**config.mk**
```make
export PLATFORM = asap7
export DESIGN_NAME = song_select_ctrl
export DESIGN_NICKNAME = d
export VERILOG_FILES = /design/src/rtl/song_select_ctrl.sv
export SDC_FILE = /design/constraint.sdc
export NUM_CORES = 1
export LEC_CHECK = 0
export ABC_CLOCK_PERIOD_IN_PS = 1070
export BUFFER_PORTS_ARGS = -buffer_cell BUFx4_ASAP7_75t_R
export CAP_MARGIN = 5
export CORE_UTILIZATION = 43
export CORNER = TC
export CTS_CLUSTER_DIAMETER = 5
export DETAILED_ROUTE_END_ITERATION = 6
export SLEW_MARGIN = 20
export SYNTH_ARGS = -nofsm -noshare
export SYNTH_HDL_FRONTEND = slang
export SYNTH_SLANG_ARGS = --single-unit
```
**constraint.sdc**
```tcl
# times in ps, capacitances in fF
create_clock -name clk -period 1070 [get_ports clk]
set_clock_uncertainty 5 [all_clocks]
set_input_delay 107 -clock clk [delete_from_list [all_inputs] [get_ports clk]]
set_output_delay 107 -clock clk [all_outputs]
set_load 1 [all_outputs]
```
**src/rtl/song_select_ctrl.sv**
```systemverilog
// Push-button front end for the melody player: synchronizes and debounces three
// buttons, then drives a one-hot song select with a silent gap on song changes.
module song_select_ctrl #(
    parameter int DEBOUNCE_CYCLES = 2000000,
    parameter int GAP_CYCLES      = 10000000,
    parameter int NUM_SONGS       = 3
) (
    input  logic                         clk,
    input  logic                         rst,
    input  logic                         btn_play,
    input  logic                         btn_next,
    input  logic                         btn_prev,
    output logic [NUM_SONGS-1:0]         mode,
    output logic                         playing,
    output logic [$clog2(NUM_SONGS)-1:0] sel_idx
);
    localparam int SEL_W = $clog2(NUM_SONGS);
    localparam int DB_W  = $clog2(DEBOUNCE_CYCLES + 1);
    localparam int GAP_W = $clog2(GAP_CYCLES + 1);
    localparam logic [DB_W-1:0]  DB_LAST  = DB_W'(DEBOUNCE_CYCLES - 1);
    localparam logic [GAP_W-1:0] GAP_LOAD = GAP_W'(GAP_CYCLES - 1);
    localparam logic [SEL_W-1:0] SEL_LAST = SEL_W'(NUM_SONGS - 1);

    typedef enum logic [1:0] {IDLE, PLAY, GAP} state_t;

    function automatic logic [NUM_SONGS-1:0] one_hot(input logic [SEL_W-1:0] s);
        return NUM_SONGS'(1) << s;
    endfunction

    function automatic logic [SEL_W-1:0] sel_step(input logic [SEL_W-1:0] s, input logic fwd);
        if (fwd)
            return (s == SEL_LAST) ? '0 : s + 1'b1;
        else
            return (s == '0) ? SEL_LAST : s - 1'b1;
    endfunction

    // bit 0 = play, bit 1 = next, bit 2 = prev
    logic [2:0]      btn_raw;
    logic [2:0]      sync_p0;
    logic [2:0]      sync_p1;
    logic [2:0]      db_p2;
    logic [2:0]      db_q;
    logic [DB_W-1:0] db_cnt [3];
    logic [2:0]      press;

    assign btn_raw = {btn_prev, btn_next, btn_play};

    // stage 0/1: synchronizer, stage 2: debounced level
    always_ff @(posedge clk) begin
        if (rst) begin
            sync_p0 <= '0;
            sync_p1 <= '0;
            db_p2   <= '0;
            db_q    <= '0;
            for (int i = 0; i < 3; i++) db_cnt[i] <= '0;
        end else begin
            sync_p0 <= btn_raw;
            sync_p1 <= sync_p0;
            db_q    <= db_p2;
            for (int i = 0; i < 3; i++) begin
                if (sync_p1[i] == db_p2[i]) begin
                    db_cnt[i] <= '0;
                end else if (db_cnt[i] == DB_LAST) begin
                    db_p2[i]  <= sync_p1[i];
                    db_cnt[i] <= '0;
                end else begin
                    db_cnt[i] <= db_cnt[i] + 1'b1;
                end
            end
        end
    end

    assign press = db_p2 & ~db_q;

    state_t                state_q, state_d;
    logic [SEL_W-1:0]      sel_d;
    logic [GAP_W-1:0]      gap_cnt, gap_d;
    logic [NUM_SONGS-1:0]  mode_d;
    logic                  playing_d;
    logic                  do_play, do_nav;
    logic [SEL_W-1:0]      nav_sel;

    // next and prev in the same cycle cancel; play dominates both
    assign do_play = press[0];
    assign do_nav  = press[1] ^ press[2];
    assign nav_sel = sel_step(sel_idx, press[1]);

    always_comb begin
        state_d = state_q;
        sel_d   = sel_idx;
        gap_d   = gap_cnt;
        case (state_q)
            IDLE: begin
                if (do_play)     state_d = PLAY;
                else if (do_nav) sel_d = nav_sel;
            end
            PLAY: begin
                if (do_play) begin
                    state_d = IDLE;
                end else if (do_nav) begin
                    sel_d   = nav_sel;
                    state_d = GAP;
                    gap_d   = GAP_LOAD;
                end
            end
            GAP: begin
                if (do_play) begin
                    state_d = IDLE;
                    gap_d   = '0;
                end else if (do_nav) begin
                    sel_d = nav_sel;
                    gap_d = GAP_LOAD;
                end else if (gap_cnt == '0) begin
                    state_d = PLAY;
                end else begin
                    gap_d = gap_cnt - 1'b1;
                end
            end
            default: state_d = IDLE;
        endcase
        mode_d    = (state_d == PLAY) ? one_hot(sel_d) : '0;
        playing_d = (state_d == PLAY);
    end

    always_ff @(posedge clk) begin
        if (rst) begin
            state_q <= IDLE;
            sel_idx <= '0;
            gap_cnt <= '0;
            mode    <= '0;
            playing <= 1'b0;
        end else begin
            state_q <= state_d;
            sel_idx <= sel_d;
            gap_cnt <= gap_d;
            mode    <= mode_d;
            playing <= playing_d;
        end
    end
endmodule

```
**asap7_excerpts/config.mk**
```make
# Excerpt of asap7/config.mk
# The design's config.mk overrides what is set with ?=.
export DONT_USE_CELLS          = *x1p*_ASAP7* *xp*_ASAP7*
export DONT_USE_CELLS          += SDF* ICG*
export IO_PLACER_H             ?= M4
export IO_PLACER_V             ?= M5
export PLACE_DENSITY ?= 0.60
export MIN_ROUTING_LAYER       ?= M2
export MIN_CLK_ROUTING_LAYER   ?= M4
export MAX_ROUTING_LAYER       ?= M7
```
**asap7_excerpts/tech.lef**
```lef
# Excerpt of asap7/lef/asap7_tech_1x_201209.lef
LAYER M1
  TYPE ROUTING ;
  DIRECTION VERTICAL ;
  PITCH 0.036 ;
  WIDTH 0.018 ;
END M1
LAYER M2
  TYPE ROUTING ;
  DIRECTION HORIZONTAL ;
  WIDTH 0.018 ;
  PITCH 0.045 0.036 ;
END M2
LAYER M3
  TYPE ROUTING ;
  DIRECTION VERTICAL ;
  PITCH 0.036 ;
  WIDTH 0.018 ;
END M3
LAYER M4
  TYPE ROUTING ;
  DIRECTION HORIZONTAL ;
  PITCH 0.048 ;
  WIDTH 0.024 ;
END M4
LAYER M5
  TYPE ROUTING ;
  DIRECTION VERTICAL ;
  PITCH 0.048 ;
  WIDTH 0.024 ;
END M5
LAYER M6
  TYPE ROUTING ;
  DIRECTION HORIZONTAL ;
  PITCH 0.064 ;
  WIDTH 0.032 ;
END M6
LAYER M7
  TYPE ROUTING ;
  DIRECTION VERTICAL ;
  PITCH 0.064 ;
  WIDTH 0.032 ;
  TYPE ROUTING ;
  DIRECTION VERTICAL ;
END M7
# Excerpt of asap7/lef/asap7sc7p5t_28_R_1x_220121a.lef
SITE asap7sc7p5t
  CLASS CORE ;
  SIZE 0.054 BY 0.270 ;
END asap7sc7p5t
```
**asap7_excerpts/setRC.tcl**
```tcl
# Excerpt of asap7/setRC.tcl
# kohm/um and fF/um, for estimates until the routed wires are extracted.
set_layer_rc -layer M2 -resistance 4.62311E-02 -capacitance 1.84542E-01
set_layer_rc -layer M3 -resistance 3.63251E-02 -capacitance 1.53955E-01
set_layer_rc -layer M4 -resistance 2.03083E-02 -capacitance 1.89434E-01
set_layer_rc -layer M5 -resistance 1.93005E-02 -capacitance 1.71593E-01
set_layer_rc -layer M6 -resistance 1.18619E-02 -capacitance 1.76146E-01
set_layer_rc -layer M7 -resistance 1.25311E-02 -capacitance 1.47030E-01
set_wire_rc -signal -resistance 3.23151E-02 -capacitance 1.73323E-01
set_wire_rc -clock -resistance 5.13971E-02 -capacitance 1.44549E-01
```
**asap7_excerpts/cells.lib**
```liberty
/* Excerpt of the cell library that the flow read, with its values unchanged. Cells: for some kinds
   of gate, the type with the most instances after synthesis. Some cells of the worst setup path
   after synthesis are included. Delay tables are given for some arcs of that path. Units and
   nominal conditions, the same in each file, are given once. Other cells, attributes and tables are
   omitted. */
/* asap7/lib/NLDM/asap7sc7p5t_SEQ_RVT_TT_nldm_220123.lib */
library (asap7sc7p5t_SEQ_RVT_TT_nldm_220123) {
  delay_model : table_lookup;
  capacitive_load_unit (1,ff);
  leakage_power_unit : "1pW";
  time_unit : "1ps";
  voltage_unit : "1V";
  nom_temperature : 25;
  nom_voltage : 0.7;
  operating_conditions (PVT_0P7V_25C) {
    process : 1;
    temperature : 25;
    voltage : 0.7;
  }
  cell (DFFHQNx1_ASAP7_75t_R) {
    area : 0.2916;
    leakage_power () {
      value : 229.737;
    }
    pin (QN) {
      direction : output;
      function : "IQN";
    }
    pin (CLK) {
      direction : input;
      capacitance : 0.474736;
      rise_capacitance : 0.474467;
      fall_capacitance : 0.474736;
    }
    pin (D) {
      direction : input;
      capacitance : 0.558822;
      rise_capacitance : 0.558822;
      fall_capacitance : 0.555706;
    }
    ff (IQN,IQNN) {
      clocked_on : "CLK";
      next_state : "!D";
    }
  }
}
/* asap7/lib/NLDM/asap7sc7p5t_SIMPLE_RVT_TT_nldm_211120.lib.gz */
library (asap7sc7p5t_SIMPLE_RVT_TT_nldm_211120) {
  lu_table_template (delay_template_7x7_x1) {
    variable_1 : input_net_transition;
    variable_2 : total_output_net_capacitance;
  }
  cell (AND2x2_ASAP7_75t_R) {
    area : 0.08748;
    pin (Y) {
      direction : output;
      function : "(A * B)";
      timing () {
        related_pin : "B";
        timing_sense : positive_unate;
        timing_type : combinational;
        cell_rise (delay_template_7x7_x1) {
          index_1 ("5, 10, 20, 40, 80, 160, 320");
          index_2 ("1.44, 2.88, 5.76, 11.52, 23.04, 46.08, 92.16");
          values ( \
            "19.3874, 22.9997, 29.2926, 41.028, 63.9819, 109.645, 200.823", \
            "21.042, 24.6474, 30.9179, 42.684, 65.5665, 111.298, 202.421", \
            "24.0901, 27.6689, 33.958, 45.7099, 68.6626, 114.338, 205.529", \
            "29.1856, 32.8519, 39.2134, 50.9233, 73.883, 119.549, 210.757", \
            "35.9253, 39.6315, 46.0417, 57.8838, 80.9535, 126.654, 217.862", \
            "44.7857, 48.6958, 55.1477, 66.9493, 90.0904, 136.087, 227.247", \
            "55.5272, 59.9823, 66.7524, 78.5316, 101.355, 147.208, 238.648" \
          );
        }
      }
    }
    pin (A) {
      direction : input;
      capacitance : 0.483326;
      rise_capacitance : 0.483326;
      fall_capacitance : 0.470103;
    }
    pin (B) {
      direction : input;
      capacitance : 0.526322;
      rise_capacitance : 0.526025;
      fall_capacitance : 0.526322;
    }
  }
  cell (AND3x1_ASAP7_75t_R) {
    area : 0.08748;
    leakage_power () {
      value : 100.76;
    }
    pin (Y) {
      direction : output;
      function : "(A * B * C)";
    }
    pin (A) {
      direction : input;
      capacitance : 0.589755;
      rise_capacitance : 0.589102;
      fall_capacitance : 0.589755;
    }
    pin (B) {
      direction : input;
      capacitance : 0.553015;
      rise_capacitance : 0.553015;
      fall_capacitance : 0.541101;
    }
    pin (C) {
      direction : input;
      capacitance : 0.55229;
      rise_capacitance : 0.55229;
      fall_capacitance : 0.539277;
    }
  }
  cell (NAND2x1_ASAP7_75t_R) {
    area : 0.08748;
    leakage_power () {
      value : 91.2355;
    }
    pin (Y) {
      direction : output;
      function : "(!A) + (!B)";
    }
    pin (A) {
      direction : input;
      capacitance : 0.990183;
      rise_capacitance : 0.990183;
      fall_capacitance : 0.953971;
    }
    pin (B) {
      direction : input;
      capacitance : 0.990331;
      rise_capacitance : 0.988843;
      fall_capacitance : 0.990331;
    }
  }
  cell (OR5x1_ASAP7_75t_R) {
    area : 0.11664;
    pin (Y) {
      direction : output;
      function : "(A) + (B) + (C) + (D) + (E)";
      timing () {
        related_pin : "A";
        timing_sense : positive_unate;
        timing_type : combinational;
        cell_fall (delay_template_7x7_x1) {
          index_1 ("5, 10, 20, 40, 80, 160, 320");
          index_2 ("0.72, 1.44, 2.88, 5.76, 11.52, 23.04, 46.08");
          values ( \
            "36.8071, 41.353, 48.6272, 60.4878, 81.0012, 119.188, 194.038", \
            "37.5952, 42.1319, 49.4016, 61.2732, 81.7868, 119.969, 194.811", \
            "39.6662, 44.2094, 51.4692, 63.3391, 83.8925, 122.037, 196.901", \
            "45.0645, 49.4377, 56.6735, 68.7139, 89.2753, 127.391, 202.287", \
            "54.0777, 58.7202, 66.1094, 78.1715, 98.5103, 136.784, 211.576", \
            "67.3983, 72.0429, 79.4528, 91.5553, 112.456, 150.986, 225.877", \
            "86.2569, 91.3005, 98.9752, 111.239, 132.192, 170.899, 246.521" \
          );
        }
      }
    }
    pin (A) {
      direction : input;
      capacitance : 0.516661;
      rise_capacitance : 0.516661;
      fall_capacitance : 0.515297;
    }
    pin (B) {
      direction : input;
      capacitance : 0.469667;
      rise_capacitance : 0.458156;
      fall_capacitance : 0.469667;
    }
    pin (C) {
      direction : input;
      capacitance : 0.468006;
      rise_capacitance : 0.456165;
      fall_capacitance : 0.468006;
    }
    pin (D) {
      direction : input;
      capacitance : 0.468636;
      rise_capacitance : 0.457041;
      fall_capacitance : 0.468636;
    }
    pin (E) {
      direction : input;
      capacitance : 0.505944;
      rise_capacitance : 0.493509;
      fall_capacitance : 0.505944;
    }
  }
}
```
### Cells and area after synthesis, for the excerpt's cell types

Cells by type
* DFFHQNx1: number 106, area of all instances 30.910 µm²
* AND3x1: number 67, area of all instances 5.861 µm²
* NAND2x1: number 49, area of all instances 4.287 µm²
* AND2x2: number 20, area of all instances 1.750 µm²
* OR5x1: number 11, area of all instances 1.283 µm²
* other types (29): number 279, area of all instances 29.685 µm²
* all cells: number 532, area of all instances 73.775 µm²

### Cell delays on the worst setup path before layout

Ideal clock, no wire load.

* path type: register to register
* clock arrival at the launching flip-flop: 0.0 ps

Arcs
* DFFHQNx1: arc CLK to QN, edges rise to fall, input slew 0.0 ps, output load 3.71 fF, arc delay 60.8 ps
* OR5x1: arc A to Y, edges fall to fall, input slew 40.2 ps, output load 3.16 fF, arc delay 57.9 ps
* OR5x1: arc E to Y, edges fall to fall, input slew 33.4 ps, output load 4.13 fF, arc delay 67.5 ps
* OR5x1: arc D to Y, edges fall to fall, input slew 39.6 ps, output load 3.01 fF, arc delay 63.7 ps
* OR3x1: arc C to Y, edges fall to fall, input slew 32.5 ps, output load 1.51 fF, arc delay 37.3 ps
* XOR2x2: arc B to Y, edges fall to rise, input slew 17.7 ps, output load 0.53 fF, arc delay 34.6 ps
* AND2x2: arc B to Y, edges rise to rise, input slew 8.9 ps, output load 0.56 fF, arc delay 18.5 ps

* arrival: 340.3 ps
* required time: 1047.6 ps
* path slack: 707.4 ps

==> results.md <==
* Status: finished, final reports clean
* Setup crit end kind: register
* Hold Buf Count CTS at 0
* Antenna viol nets, final at 0
* N_diodes at 0
* Critical path arrival at 462 ps
* Post-synth cell types at 34
* Post-route clock period utilization at 37.7%
* Mean Syn Cell Area at 0.139 um2
* Post-synth top area cell: DFFHQNx1
* WS Path Type: reg2reg
* Xor-xnor portion of the synthesized cell area at 6.98%
* Area grow syn2layout at 5.87%
* Total Wirelength at 1.12 mm
* Setup TNS at 0 ps
* Register area share after synthesis at 41.9%
* CTS tree: built
* CP peak stage delay at 76 ps
* Iter 0 DRT Violations at 116
* Mapped Area at 73.8 um2
* # port buffers at 10
* LEAKAGE at 74.5 nW
* Flops & latches, synth at 106
* Worst path most repeated cell: AND3x1
* DIE WIDTH at 15.1 um
* DRC at 0
* I/O pin count at 11
* Ys flop type: DFFHQNx1
* Pwr dens at 2560 mW/mm2
* Synth Warn # at 1
* Fmax at 2.48 GHz
* Number of fillers in the final layout at 817
* Largest family of logic cells by synthesized area: simple AND/OR/NAND/NOR gates
* Total die area at 228 um2
* Syn_nets at 537
* Grt ovf at 0
* Vias in the first global route at 4,216
* Placed cell area at 75.8 um2
* Clock Latency Late Sink at 67 ps
* Initial core utilization at 43.6%
* Syn Inst Count at 532
* Post-CTS Setup Bufs at 0
* Die height at 15.1 um
* # clock sinks at 106
* Worst vdd ir at 1.08 mV
* Fin. Hold Viols at 0
* Post-route non-filler standard cell count at 629
* Fraction of registers with async set/reset at 0%
* Worst R2R Path Depth at 6
* Routed len/inst at 1.77 um
* Rel. slew slack at 54.0%
* Number of instances in the placed design at 614
* Total number of vias at 4,511
* Cts bufs inserted at 9
* Vias per inst at 7.17
* Critical path required time at 1129 ps
* Sw Ratio at 20.6%
* Worst Slack Setup Final at 667 ps
* Clock slew at reported path FFs at 32 ps
* H-tree levels at 3
* CTS Root Cell: BUFx4
* Worst-margin pin slew at 147 ps
* Total Power at 200 uW
* Final setup violation count at 0
* Fin crit period at 403 ps
* # nets final at 534
* Layout cell share with drive strength beyond 1 at 21.4%
* Max-capacitance violation count at 0
* Comb pwr share at 1.6%
* RSZ-0062 raised after global routing: false
* Synth area leaders: DFFHQNx1 (42%), AND3x1 (7.9%), NAND2x1 (5.8%), XOR2x2 (3.9%), AOI221x1 (3.9%)
* Synthesized-area fraction occupied by adder cells at 0%
* Design area at 78.1 um2
* Compound-Gate Fraction of Synth Area at 15.8%
* # rows at 48
* First-pass GRT wire length at 1.90 mm
* Area share of the largest cell type after synthesis at 41.9%
* Drt pass-1 iters at 4
* Max Fanout on Critical Path at 15
* Sequential Power Share at 58.5%
* Worst path slowest cell: DFFHQNx1
* Cell breakdown of the critical path: AND5x1, AND3x1, AND5x2, AOI21x1, AND3x1, AO32x1
* Clock power share at 39.9%
* P_int at 159 uW
* Post-cts gate resize count at 0
* Gp weighted congestion at 0.537
* Sw power at 41.1 uW
* FF+latch area at 30.9 um2
* Max-slew violation count at 0
* Area occupied by multi-input gates at 39.3 um2
* Hold path cells at 1
* Largest net degree at the start of global routing at 34
* Hold crit path type: reg2reg
* Max clock buf depth at 2
* Total GRT Usage at 6.23%
* Crit start category: register
* Core Area at 169 um2
* DPL Wire Length at 750 um
* Placement Setup Slack at 673 ps
* Simple-gate share of the synthesized area at 30.6%
-- power groups by stage --
stage	registers (mW)	clock network (mW)	logic [mW]
2_1_floorplan	0.122	0	0.00300
3_5_place_dp	0.122	0	0.00332
5_1_grt	0.117	0.0842	0.00351
4_1_cts	0.117	0.0813	0.00333
6_report	0.117	0.0797	0.00328
3_3_place_gp	0.122	0	0.00332
-- critical path: cells and delay by family, from the launching register on --
family	cells	cell delay (ps)
AO/OA/AOI/OAI	2	101
AND/OR/NAND/NOR	4	213
flip-flops	1	76
-- synth_stat cells, types with 13 or more instances --
master,instances
XNOR2x2,13
AND3x1,67
AO21x1,25
OR3x1,29
AND2x2,20
AOI221x1,14
OAI21x1,14
NOR2x1,17
AND4x1,13
DFFHQNx1,106
BUFx2,22
INVx1,39
NAND2x1,49
OR2x2,18
XOR2x2,18
-- flip-flops by register name (all words and copies together), names as in the netlist --
register  cells
state_q       1
db_q          3
playing       1
sync_p1       3
gap_cnt      24
sel_idx       2
db_cnt       63
db_p2         3
mode          3
sync_p0       3
-- kinds of logic (layout without fill, tap and decap cells) --
group / count (synthesis) / count (layout)
AOI/OAI and AO/OA: 88 / 88
xor gates and xnor gates: 32 / 32
and+or+nand+nor: 242 / 242
buffers and inverters: 64 / 65
DFF: 106 / 106
-- metrics by stage --
step	hold WS (ps)	utilization (%)
global placement	44.9	44.8
finish	43.9	46.1
detailed placement	44.6	44.8
CTS	44.1	46.1
global route	45.9	46.1
floorplan	43.9	-
-- metal layers --
layer / wire, um / global-route usage [%]
M7: 0 / 0
M3: 544 / 12.2
M5: 13 / 1.26
M2: 493 / 14.7
M6: 0 / 0
M4: 64 / 2.08
-- layout make-up --
class / count / area share [%]
clock buffer: 14 / 2.80
clock inverter: 1 / 0.131
inverter: 40 / 2.26
tap: 96 / 3.58
sequential: 106 / 39.6
timing repair buffer: 10 / 1.31
multi-input combinational: 362 / 50.3
-- cell usage in the layout (no fill, tap or decap), types with 4 or more instances in the layout --
cell,n
AND5x1,6
NOR3x1,4
OR5x1,11
OAI21x1,14
XOR2x2,18
AO211x2,4
AND4x1,13
NOR2x1,17
DFFHQNx1,106
NAND2x1,49
OR3x1,29
OR4x1,5
OA211x2,7
AND3x1,67
OR2x2,18
XNOR2x2,13
AND2x2,20
AOI221x1,14
BUFx4,19
INVx1,39
AO21x1,25
AO32x1,12
-- final timing paths --
path,start,endpoint,slack [ps]
hold reg to reg,sync_p0[2]$_SDFF_PP0_,sync_p1[2]$_SDFF_PP0_,44
hold / removal,sync_p0[2]$_SDFF_PP0_,sync_p1[2]$_SDFF_PP0_,44
setup / recovery,gap_cnt[0]$_SDFFE_PP0P_,gap_cnt[21]$_SDFFE_PP0P_,667
setup reg to reg,gap_cnt[0]$_SDFFE_PP0P_,gap_cnt[21]$_SDFFE_PP0P_,667
No activity file was read; power rests on OpenSTA's default activity.
